`config.mk`:
```
export PLATFORM = asap7
export DESIGN_NAME = rs232_tx_scheduler
export DESIGN_NICKNAME = d
export VERILOG_FILES = /design/src/rtl/rs232_pkg.sv /design/src/rtl/fifo_occupancy.sv /design/src/rtl/rs232_tx_scheduler.sv
export SDC_FILE = /design/constraint.sdc
export NUM_CORES = 1
export LEC_CHECK = 0
export BUFFER_PORTS_ARGS = -buffer_cell BUFx2_ASAP7_75t_R
export CAP_MARGIN = 20
export CORE_MARGIN = 1
export CORE_UTILIZATION = 30
export CORNER = TC
export DETAILED_ROUTE_END_ITERATION = 8
export PLACE_DENSITY_LB_ADDON = 0.25
export SYNTH_ARGS = -nofsm -noshare
export SYNTH_HDL_FRONTEND = slang
export SYNTH_SLANG_ARGS = --single-unit
```
`constraint.sdc`:
```
# times in ps, capacitances in fF
create_clock -name clk -period 360 [get_ports clk]
set_clock_uncertainty 20 [all_clocks]
set_input_delay 18 -clock clk [delete_from_list [all_inputs] [get_ports clk]]
set_output_delay 18 -clock clk [all_outputs]
set_load 0.5 [all_outputs]
```
`src/rtl/rs232_pkg.sv`:
```
// Shared defaults and FSM state encodings for the RS232 transmit scheduler.
package rs232_pkg;

    localparam int unsigned DATA_WIDTH_DEF = 8;
    localparam int unsigned FIFO_SIZE_DEF  = 3;

    // Write side: one accepted byte walks through setup / strobe / hold.
    typedef enum logic [1:0] {
        P_IDLE,
        P_SETUP,
        P_STROBE,
        P_HOLD
    } push_state_t;

    // Read side: pop the fifo, capture its output, kick the transmitter.
    typedef enum logic [2:0] {
        T_IDLE,
        T_STROBE,
        T_CAPTURE,
        T_START,
        T_WAIT
    } pop_state_t;

endpackage

```
`src/rtl/fifo_occupancy.sv`:
```
// Occupancy counter for the external fifo: tracks push/pop strobes.
module fifo_occupancy
    import rs232_pkg::*;
#(
    parameter int unsigned FIFO_SIZE = FIFO_SIZE_DEF
) (
    input  logic               clk,
    input  logic               rst_n,
    input  logic               inc,
    input  logic               dec,
    input  logic               clear,
    output logic [FIFO_SIZE:0] count,
    output logic               full,
    output logic               empty
);

    localparam logic [FIFO_SIZE:0] DEPTH_CNT = {1'b1, {FIFO_SIZE{1'b0}}};
    localparam logic [FIFO_SIZE:0] ONE_CNT   = {{FIFO_SIZE{1'b0}}, 1'b1};

    // Saturating up/down count; simultaneous inc and dec cancel out.
    always_ff @(posedge clk or negedge rst_n) begin
        if (!rst_n) begin
            count <= '0;
        end else if (clear) begin
            count <= '0;
        end else if (inc && !dec && (count != DEPTH_CNT)) begin
            count <= count + ONE_CNT;
        end else if (dec && !inc && (count != '0)) begin
            count <= count - ONE_CNT;
        end
    end

    assign full  = (count == DEPTH_CNT);
    assign empty = (count == '0);

endmodule

```
`src/rtl/rs232_tx_scheduler.sv`:
```
// Moves host bytes into an external fifo and feeds them to a serial
// transmitter one at a time, keeping an occupancy count of the fifo.
module rs232_tx_scheduler
    import rs232_pkg::*;
#(
    parameter int unsigned FIFO_SIZE  = FIFO_SIZE_DEF,
    parameter int unsigned DATA_WIDTH = DATA_WIDTH_DEF
) (
    input  logic                  clk,
    input  logic                  rst_n,
    input  logic                  clear,
    input  logic                  wr_valid,
    input  logic [DATA_WIDTH-1:0] wr_data,
    output logic                  wr_ready,
    output logic                  fifo_push_clock,
    output logic                  fifo_pop_clock,
    output logic [DATA_WIDTH-1:0] fifo_in_data,
    input  logic [DATA_WIDTH-1:0] fifo_out_data,
    output logic                  fifo_clear,
    input  logic                  tx_busy,
    output logic                  tx_start,
    output logic [DATA_WIDTH-1:0] tx_data,
    output logic [FIFO_SIZE:0]    count,
    output logic                  full,
    output logic                  empty
);

    push_state_t           p_state, p_next;
    pop_state_t            t_state, t_next;
    logic                  wr_ready_d, push_d, pop_d, tx_start_d;
    logic [DATA_WIDTH-1:0] fifo_in_data_d, tx_data_d;

    // Occupancy moves on the same edge the corresponding strobe rises, so
    // count already reflects a strobe while that strobe is high.
    fifo_occupancy #(
        .FIFO_SIZE (FIFO_SIZE)
    ) u_occupancy (
        .clk   (clk),
        .rst_n (rst_n),
        .inc   (push_d),
        .dec   (pop_d),
        .clear (clear),
        .count (count),
        .full  (full),
        .empty (empty)
    );

    // Push sequencing; wr_ready is precomputed for the state being entered.
    always_comb begin
        p_next         = p_state;
        fifo_in_data_d = fifo_in_data;
        if (clear) begin
            p_next = P_IDLE;
        end else begin
            case (p_state)
                P_IDLE: begin
                    if (wr_valid && wr_ready) begin
                        p_next         = P_SETUP;
                        fifo_in_data_d = wr_data;
                    end
                end
                P_SETUP:  p_next = P_STROBE;
                P_STROBE: p_next = P_HOLD;
                P_HOLD:   p_next = P_IDLE;
                default:  p_next = P_IDLE;
            endcase
        end
        push_d     = (p_next == P_STROBE);
        wr_ready_d = (p_next == P_IDLE) && !clear && !full;
    end

    // Push state register and registered push outputs.
    always_ff @(posedge clk or negedge rst_n) begin
        if (!rst_n) begin
            p_state         <= P_IDLE;
            wr_ready        <= 1'b0;
            fifo_push_clock <= 1'b0;
            fifo_in_data    <= '0;
        end else begin
            p_state         <= p_next;
            wr_ready        <= wr_ready_d;
            fifo_push_clock <= push_d;
            fifo_in_data    <= fifo_in_data_d;
        end
    end

    // Pop sequencing; only leaves idle when data exists and the line is free.
    always_comb begin
        t_next    = t_state;
        tx_data_d = tx_data;
        if (clear) begin
            t_next = T_IDLE;
        end else begin
            case (t_state)
                T_IDLE: begin
                    if (!empty && !tx_busy) begin
                        t_next = T_STROBE;
                    end
                end
                T_STROBE: t_next = T_CAPTURE;
                T_CAPTURE: begin
                    t_next    = T_START;
                    tx_data_d = fifo_out_data;
                end
                T_START: t_next = T_WAIT;
                T_WAIT: begin
                    if (tx_busy) begin
                        t_next = T_IDLE;
                    end
                end
                default: t_next = T_IDLE;
            endcase
        end
        pop_d      = (t_next == T_STROBE);
        tx_start_d = (t_next == T_START);
    end

    // Pop state register, registered pop outputs and the fifo clear copy.
    always_ff @(posedge clk or negedge rst_n) begin
        if (!rst_n) begin
            t_state        <= T_IDLE;
            fifo_pop_clock <= 1'b0;
            tx_start       <= 1'b0;
            tx_data        <= '0;
            fifo_clear     <= 1'b0;
        end else begin
            t_state        <= t_next;
            fifo_pop_clock <= pop_d;
            tx_start       <= tx_start_d;
            tx_data        <= tx_data_d;
            fifo_clear     <= clear;
        end
    end

endmodule

```
==> impl_metrics.csv, run 1 <==
group,metric,value,unit
routing,initialDrtViolationCount,30,
floorplan,ioPinCount,48,
pwr,ir_worst_vdd,2.10,mV
worst_setup_path,crit_fanout,6,
placement,dp_cells,293,
status,status,"finished clean",
timing,fin_crit_sh,95.4,%
finish,drive_gt1_share,50.0,%
worst_setup_path,rrSetupSlack,17,ps
worst_setup_path,end_kind,"flop",
floorplan,die_area,109,µm²
worst_setup_path,reg2reg_to,"u_occupancy.count[2]",
routing,ant_nets,0,
synth,ys_warn_count,1,
run,drv_cap,0,
worst_setup_path,cp.required,389,ps
global_route,grt_pass1_vias,1797,
finish,area_growth_syn_to_layout,56.1,%
clock_network,cts_setup_buffers,0,
timing,fin_tns_setup,0,ps
synth,ys_types,29,
floorplan,rows,30,
pwr,power.switching,129,µW
synth,syn_area,21.3,µm²
finish,multi_input_area,7.81,µm²
placement,gp_congestion,0.572,
worst_setup_path,r2r_start,"p_state[1]",
synth,synth_seq_area_share,53.3,%
timing,hold_viol,0,
pwr,powerDensity,12300,nW/µm²
worst_setup_path,crit_arrival,372,ps
clock_network,cts_buffers,5,
synth,synth_cells,151,
global_route,grt_max_degree,31,
worst_setup_path,endpoint,"u_occupancy.count[2]",
worst_setup_path,r2r_cells,9,
finish,diodes,0,
finish,fill_cells,379,
finish,post-route-util,49.1,%
routing,drtPass1Iterations,2,
timing,slew_headroom,56.0,%
finish,final_area,33.3,µm²
clock_network,hold_buffers,57,
clock_network,cts_root_buffer,"BUFx2",
worst_setup_path,crit_type,"reg2reg",
pwr,swShare,31.3,%
finish,final_cells,358,
pwr,pwr-share-seq,34.0,%
finish,seqCellArea,11.4,µm²
pwr,pwr-share-clk,18.1,%
routing,drcViolationCount,0,
floorplan,die_w,10.4,µm
placement,post-place-ws,19.3,ps
routing,totalWireLength,450,µm
worst_setup_path,startpoint_type,"flop",
pwr,p_int,283,µW
timing,drv_slew,0,
timing,whs,5.07,ps
pwr,power_leakage,24.5,nW
timing,period_minus_slack,343,ps
clock_network,cts-htree-levels,2,
pwr,power_frac_comb,47.9,%
synth,synth.ff_latch_count,30,
floorplan,core_area,67.8,µm²
floorplan,die_h,10.4,µm
pwr,power.total,411,µW
clock_network,cts_tree,"done",
min_path,min_from,"tx_busy",
timing,fmax,2.91,GHz
placement,port_buffers,47,
clock_network,insertion_delay,51,ps
global_route,grt_pass1_wl,764,µm
timing,setup_viol,0,
clock_network,cts_sinks,30,
timing,rsz0062_at_grt,"false",
floorplan,initial_core_util,31.5,%
finish,layout.nets,319,
placement,place_hpwl,309,µm
synth,synth.avg_cell_area,0.141,µm²
global_route,grtUsageTotal,5.46,%
routing,num_vias,1783,
clock_network,clkSlewWorstSetupHoldPaths,32,ps
timing,setup_slack,16.6,ps
routing,viasPerCell,4.98,
worst_setup_path,cp-startpoint,"p_state[1]",
min_path,min_path_type,"in2reg",
global_route,grt_overflow,0,
timing,tightest_slew,141,ps
placement,placed_area,28.3,µm²
routing,wl_per_cell,1.26,µm
clock_network,cts-resized-gates,0,
clock_network,clk_path_buf_depth,2,
==> layout by cell type (no fill, tap or decap), drive strengths merged <==
cell type	n
AND2	8
AND3	4
OR2	2
NAND3	2
AND4	3
DFFASRHQN	30
XOR2	1
BUF	122
AOI211	1
OA211	1
INV	39
AO21	13
AOI21	1
TIEHI	30
FA	1
AND5	1
AO32	2
OR3	3
OR5	2
NAND2	15
OA21	10
NOR2	2
OR4	3
OAI21	2
==> worst max-delay path, cell delays in order, from the launching register on <==
cell and delay, ps:
DFFASRHQNx1 65, INVx1 24, OR3x1 36, INVx2 25, NAND3x2 26, FAx1 25
OR4x1 38, OA211x2 35, AO21x1 22, AO21x2 24
==> power by group through the flow <==
stage / clock network [mW] / logic, mW / registers [mW]
after floorplan: 0 / 0.105 / 0.146
after global placement: 0 / 0.166 / 0.142
after detailed placement: 0 / 0.166 / 0.143
after CTS: 0.0760 / 0.197 / 0.140
after global routing: 0.0788 / 0.209 / 0.142
final: 0.0745 / 0.197 / 0.140
==> final cells by class <==
type,count,share of cell area [%]
sequential,30,34.1
tie,30,3.94
clock buffer,7,2.32
tap,60,5.25
inverter,38,5.03
timing repair buffer,115,25.6
multi-input combinational,77,23.5
clock inverter,1,0.219
==> worst min path at each step <==
stage	to	slack, ps	cells past startpoint
6_report	t_state[2]	5	5
2_1_floorplan	fifo_clear	-23	0
4_1_cts	t_state[2]	4	5
3_3_place_gp	fifo_clear	16	1
5_1_grt	t_state[2]	4	5
3_5_place_dp	fifo_clear	16	1
==> state kept, by name (all words and copies together) (netlist names), 2 cells and up <==
name,flops
fifo_in_data,8
tx_data,8
u_occupancy.count,4
t_state,3
p_state,2
==> synthesized netlist by cell type <==
library cell / instances / share of area (%)
AOI211x1: 1 / 0.82
AO21x2: 1 / 0.48
OA211x2: 1 / 0.55
AOI21x1: 1 / 0.55
OR5x1: 2 / 1.1
AND4x1: 2 / 0.96
AO32x1: 2 / 1.1
DFFASRHQNx1: 30 / 53
OR4x1: 3 / 1.4
BUFx6f: 1 / 0.68
BUFx2: 4 / 1.4
AND5x1: 1 / 0.55
AO21x1: 12 / 4.9
AND4x2: 1 / 0.55
NAND2x1: 15 / 6.1
FAx1: 1 / 0.96
NOR2x1: 2 / 0.82
INVx1: 37 / 7.6
OR3x1: 3 / 1.2
AND3x1: 4 / 1.6
NAND3x2: 1 / 1.4
OA21x2: 10 / 4.8
INVx2: 1 / 0.27
NAND3x1: 1 / 0.75
TIEHIx1: 1 / 0.20
XOR2x2: 1 / 0.75
OAI21x1: 2 / 1.1
OR2x2: 2 / 0.82
AND2x2: 8 / 3.3
==> routing by layer <==
| layer | track usage, % | wire length, µm | vias to the layer above |
|---|---|---|---|
| M6 | 0 | 0 | 0 |
| M4 | 2.92 | 39 | 25 |
| M1 | - | - | 733 |
| M7 | 0 | 0 | - |
| M3 | 10.3 | 213 | 93 |
| M2 | 11.5 | 176 | 932 |
| M5 | 2.23 | 21 | 0 |
==> kinds of logic after synthesis <==
family	Yosys count	synth area share, %
XOR/XNOR	1	0.751
AO/OA/AOI/OAI	30	14.3
buffers and inverters	43	9.90
other	1	0.205
adder cells (fa/ha/maj)	1	0.956
AND/OR/NAND/NOR	45	20.6
flip-flops	30	53.3
No activity file was read; power rests on OpenSTA's default activity.
==> run 2, diff against run 1 <==
clock period = 440 ps   (was 360 ps; I/O delays follow)
==> impl_metrics.csv, run 2 (synthesis results as in run 1) <==
group,metric,value,unit
routing,wl_per_cell,1.24,µm
floorplan,initial_core_util,31.5,%
timing,fin_tns_setup,0,ps
worst_setup_path,cp_slowest_stage_delay,85,ps
worst_setup_path,r2r_start,"u_occupancy.count[2]",
floorplan,die_h,10.4,µm
finish,final_area,31.5,µm²
worst_setup_path,startpoint_type,"flop",
clock_network,clkSlewWorstSetupHoldPaths,29,ps
timing,setup_viol,0,
placement,port_buffers,47,
timing,rsz0062_at_grt,"false",
timing,tightest_slew,137,ps
clock_network,cts_sinks,30,
routing,drcViolationCount,0,
finish,biggestRegsByFlops,"fifo_in_data x8, tx_data x8, u_occupancy.count x4",
clock_network,cts-htree-levels,2,
worst_setup_path,crit_arrival,415,ps
clock_network,cts_buffers,5,
finish,layout.nets,297,
finish,drive_gt1_share,46.0,%
timing,slew_headroom,57.2,%
placement,post-place-ws,56.3,ps
clock_network,cts_root_buffer,"BUFx2",
timing,period_minus_slack,386,ps
routing,viasPerCell,5.07,
worst_setup_path,cp-startpoint,"u_occupancy.count[2]",
status,status,"finished clean",
placement,gp_congestion,0.561,
worst_setup_path,rrSetupSlack,54,ps
pwr,power_leakage,21.7,nW
placement,place_hpwl,293,µm
global_route,grt_overflow,0,
timing,fmax,2.59,GHz
placement,placed_area,27.4,µm²
global_route,busiest_layer,"M2",
global_route,gr-usage-m2,10.2,%
clock_network,clk_path_buf_depth,2,
finish,final_common_cell,"BUFx2",
floorplan,core_area,67.8,µm²
routing,drtPass1Iterations,2,
finish,area_growth_syn_to_layout,47.7,%
pwr,ir_worst_vdd,1.52,mV
worst_setup_path,cp.required,469,ps
clock_network,cts_tree,"done",
min_path,min_path_type,"in2async",
worst_setup_path,cp_cell_sequence,"AND4x2 -> OR5x1 -> NAND3x2 -> FAx1 -> OR4x1 -> OA211x2 -> AO21x1 -> AO21x2",
timing,hold_viol,0,
clock_network,insertion_delay,49,ps
worst_setup_path,reg2reg_to,"u_occupancy.count[2]",
finish,diodes,0,
floorplan,die_area,109,µm²
worst_setup_path,end_kind,"flop",
floorplan,rows,30,
routing,initialDrtViolationCount,44,
global_route,globalRoutem3Util,9.86,%
floorplan,die_w,10.4,µm
clock_network,cts_setup_buffers,0,
timing,fin_crit_sh,87.7,%
worst_setup_path,endpoint,"u_occupancy.count[2]",
routing,ant_nets,0,
global_route,grtUsageTotal,5.06,%
placement,dp_cells,283,
timing,drv_slew,0,
worst_setup_path,crit_fanout,6,
pwr,powerDensity,9830,nW/µm²
worst_setup_path,crit_type,"reg2reg",
global_route,m4_usage,2.18,%
global_route,grt_pass1_vias,1701,
routing,totalWireLength,417,µm
worst_setup_path,r2r_cells,8,
finish,final_cells,336,
finish,mostFrequentLayoutCells,"98 x BUFx2, 37 x INVx1, 30 x DFFASRHQNx1, 30 x TIEHIx1, 15 x NAND2x1",
floorplan,ioPinCount,48,
finish,fill_cells,381,
run,drv_cap,0,
global_route,grt_max_degree,31,
routing,num_vias,1703,
global_route,grt_pass1_wl,723,µm
timing,setup_slack,54.2,ps
worst_setup_path,slowest_stage,"DFFASRHQNx1",
==> run 2: cell count changes in the layout (fill, tap and decap cells not counted), sizes merged <==
cell | before | now
INV | 39 | 38
BUF | 122 | 101
==> run 2: worst max-delay path: cells and delay by family (launching register included) <==
kind | cells | cell delay, ps
and+or+nand+nor | 4 | 162
adders and majority gates | 1 | 35
DFF | 1 | 85
AOI/OAI and AO/OA | 3 | 82
==> run 2: how the worst min path moves through the flow <==
| stage | endpoint | from | slack, ps |
|---|---|---|---|
| 3_5_place_dp | fifo_clear | clear | 21 |
| 2_1_floorplan | fifo_clear | rst_n | -19 |
| 3_3_place_gp | fifo_clear | clear | 21 |
| 5_1_grt | fifo_in_data[1] | wr_data[1] | 0.0006 |
| 4_1_cts | tx_data[5] | fifo_out_data[5] | 0.1 |
| 6_report | u_occupancy.count[3] | rst_n | 0.4 |
==> run 2: cell type report <==
cell class | count | area (µm²) | area share (%)
flip-flops and latches | 30 | 11.4 | 36.1
multi-input cells | 77 | 7.81 | 24.8
repair buffers | 93 | 6.79 | 21.5
well taps | 60 | 1.75 | 5.55
inverters | 38 | 1.68 | 5.32
tie cells | 30 | 1.31 | 4.16
clock buffers | 8 | 0.816 | 2.59
==> run 2: metal layers <==
layer	routed length, µm	part of all wire, %
M2	161	39
M3	192	46
M4	37	8.9
M5	25	6.0
M6	0	0
M7	0	0
==> run 2: metrics by stage <==
stage,total power [mW],hold slack [ps],utilization [%]
after CTS,0.313,0.145,46.4
final,0.310,0.353,46.5
after global routing,0.325,0.000625,46.5
after floorplan,0.206,-19.2,-
after detailed placement,0.242,20.5,40.5
after global placement,0.242,21.1,40.5
==> run 2: timing repair <==
action                                  CTS  global route
hold endpoints to repair                 51             1
endpoints found under the setup margin    0             0
hold buffers                             44             1
gates resized for setup                   0             0
==> run 2: where the power goes <==
part	internal (mW)	switching, mW
logic	0.0804	0.0526
clock network	0.0308	0.0268
registers	0.102	0.0174
total	0.213	0.0968
==> run 3, diff against run 2 <==
ABC_AREA = 1   (was default)
==> impl_metrics.csv, run 3 <==
group,metric,value,unit
status,status,"finished clean",
finish,diodes,0,
routing,wl_m3,186,µm
synth,yosys.area_share.xor_xnor,2.23,%
worst_setup_path,reg2reg_to,"u_occupancy.count[2]",
synth,syn_area,21.6,µm²
worst_setup_path,r2r_start,"u_occupancy.count[2]",
pwr,power_frac_comb,46.5,%
global_route,grt_pass1_vias,1627,
timing,fin_crit_sh,74.9,%
worst_setup_path,startpoint_type,"flop",
worst_setup_path,crit_fanout,4,
timing,setup_viol,0,
synth,synth-simple-area-share,22.5,%
synth,synth.ff_latch_count,30,
floorplan,die_w,10.5,µm
routing,wl_m4,36,µm
global_route,grt_pass1_wl,678,µm
pwr,power.switching,137,µW
floorplan,core_area,70.5,µm²
pwr,ir_worst_vdd,2.14,mV
worst_setup_path,cp_cell_sequence,"NAND2x2 -> OAI21x1 -> INVx2 -> NAND2x2 -> NAND2x2 -> FAx1 -> XNOR2x2 -> XOR2x2 -> OAI22x1",
finish,mostFrequentLayoutCells,"102 x BUFx2, 30 x DFFASRHQNx1, 30 x TIEHIx1",
worst_setup_path,cp.required,454,ps
synth,ys_top_cells_by_count,"30 x DFFASRHQNx1, 29 x INVx1, 21 x NOR2x1",
synth,synth.most_common_cell,"DFFASRHQNx1",
clock_network,cts_root_buffer,"BUFx2",
timing,slew_headroom,51.4,%
run,drv_cap,0,
synth,ys_warn_count,1,
timing,setup_slack,111,ps
synth,synth.avg_cell_area,0.147,µm²
worst_setup_path,crit_type,"reg2reg",
synth,synth_seq_area_share,52.6,%
routing,ant_nets,0,
pwr,pwr-share-clk,15.3,%
worst_setup_path,crit_arrival,343,ps
worst_setup_path,slowest_stage,"DFFASRHQNx1",
finish,layout.nets,296,
clock_network,clk_path_buf_depth,2,
finish,drive_gt1_share,46.9,%
pwr,power_leakage,20.2,nW
floorplan,die_area,110,µm²
timing,fin_tns_setup,0,ps
routing,viasPerCell,4.85,
clock_network,insertion_delay,50,ps
placement,port_buffers,47,
worst_setup_path,critPathMostFrequentCell,"NAND2x2",
worst_setup_path,path_buf_inv,1,
pwr,powerDensity,11900,nW/µm²
pwr,pwr-share-seq,38.3,%
finish,post-route-util,45.5,%
placement,gp_congestion,0.499,
floorplan,initial_core_util,30.7,%
worst_setup_path,r2r_cells,9,
worst_setup_path,cp_slowest_stage_delay,82,ps
routing,wl_per_cell,1.22,µm
clock_network,cts-resized-gates,0,
pwr,swShare,36.1,%
clock_network,cts_buffers,5,
timing,fmax,3.03,GHz
synth,synth_top_area_share,52.6,%
clock_network,clkSlewWorstSetupHoldPaths,29,ps
finish,final_common_cell,"BUFx2",
synth,ys_top_cells_by_area,"DFFASRHQNx1 53%, NOR2x1 8.5%, AO21x1 7.3%, INVx1 5.9%, NAND2x2 4.0%",
finish,final_area,32.1,µm²
timing,tightest_slew,155,ps
synth,synth_top_area_cell,"DFFASRHQNx1",
routing,totalWireLength,412,µm
pwr,p_int,243,µW
floorplan,rows,31,
global_route,grt_max_degree,31,
synth,synth_comb_area_leader,"simple AND/OR/NAND/NOR gates",
finish,area_growth_syn_to_layout,48.5,%
clock_network,cts_sinks,30,
placement,placed_area,27.7,µm²
timing,rsz0062_at_grt,"false",
routing,num_vias,1634,
timing,whs,1.03,ps
routing,drcViolationCount,0,
timing,drv_slew,0,
worst_setup_path,end_kind,"flop",
worst_setup_path,crit_family,"flip-flops",
clock_network,cts_tree,"done",
global_route,grt_overflow,0,
min_path,min_path_type,"in2async",
synth,synth_ff_type,"DFFASRHQNx1",
synth,synthArstFlopShare,100,%
timing,hold_viol,0,
routing,drtPass1Iterations,3,
clock_network,cts-htree-levels,2,
routing,m2_length,164,µm
timing,period_minus_slack,329,ps
placement,place_hpwl,284,µm
synth,synth_compound_area_share,11.9,%
placement,post-place-ws,108,ps
synth,synthAdderAreaFrac,0.944,%
worst_setup_path,rrSetupSlack,111,ps
synth,synth_cells,147,
finish,biggestRegsByFlops,"fifo_in_data x8, tx_data x8, u_occupancy.count x4",
synth,ys_types,27,
floorplan,die_h,10.5,µm
floorplan,ioPinCount,48,
global_route,grtUsageTotal,4.76,%
routing,initialDrtViolationCount,22,
==> run 3: changes by cell type after synthesis, moves of 4 or more <==
cell,previous run,this run
AND2x2,8,4
OA21x2,10,0
NOR2x1,2,21
NAND2x1,15,3
AO21x1,12,18
NAND2x2,0,6
INVx1,37,29
==> run 3: kinds of logic after synthesis <==
logic type                 after synthesis
other                                    1
DFF                                     30
xor gates and xnor gates                 3
and+or+nand+nor                         46
AOI/OAI and AO/OA                       26
adders and majority gates                1
buffers and inverters                   40
==> run 3: timing repair <==
| item | CTS | global route |
|---|---|---|
| endpoints found under the hold margin | 53 | 10 |
| setup buffers | 0 | 0 |
| hold buffers | 39 | 10 |
==> run 3: routing by layer <==
metal  up-vias  track usage [%]  part of all wire [%]
M1         660                -                     -
M2         875             10.4                    40
M3          71             8.80                    45
M4          28             2.17                   8.7
M5           0             2.07                   6.1
M6           0                0                     0
M7           -                0                     0
==> run 3: cell type report <==
type | count | area [µm²]
clock buffer | 8 | 0.816
fill | 391 | 38.4
inverter | 35 | 1.68
multi-input combinational | 76 | 8.12
sequential | 30 | 11.4
tap | 62 | 1.81
tie | 30 | 1.31
timing repair buffer | 96 | 7.00
==> run 3: per-stage QoR <==
step / cells / total power, mW
6_report: 337 / 0.381
5_1_grt: 337 / 0.398
4_1_cts: 327 / 0.383
3_5_place_dp: 280 / 0.318
3_3_place_gp: 280 / 0.317
2_1_floorplan: 176 / 0.270
==> run 3: worst reg2reg max path: stages, from the launching register on <==
cell         delay (ps)
DFFASRHQNx1          82
NAND2x2              27
OAI21x1              25
INVx2                15
NAND2x2              18
NAND2x2              17
FAx1                 26
XNOR2x2              41
XOR2x2               28
OAI22x1              13
==> run 3: how the worst max path moves through the flow <==
stage,start,endpoint,slack [ps],cells after the start
floorplan,u_occupancy.count[2],u_occupancy.count[2],118,9
global placement,u_occupancy.count[2],u_occupancy.count[2],111,9
detailed placement,u_occupancy.count[2],u_occupancy.count[2],108,9
CTS,u_occupancy.count[2],u_occupancy.count[2],109,9
global route,u_occupancy.count[2],u_occupancy.count[2],97,9
finish,u_occupancy.count[2],u_occupancy.count[2],111,9
==> run 3: power groups by stage <==
stage                     Clock (mW)  Combinational, mW  Sequential [mW]
final                         0.0582              0.177            0.146
after global routing          0.0618              0.188            0.148
after CTS                     0.0595              0.177            0.146
after detailed placement           0              0.170            0.148
after global placement             0              0.169            0.148
after floorplan                    0              0.124            0.146
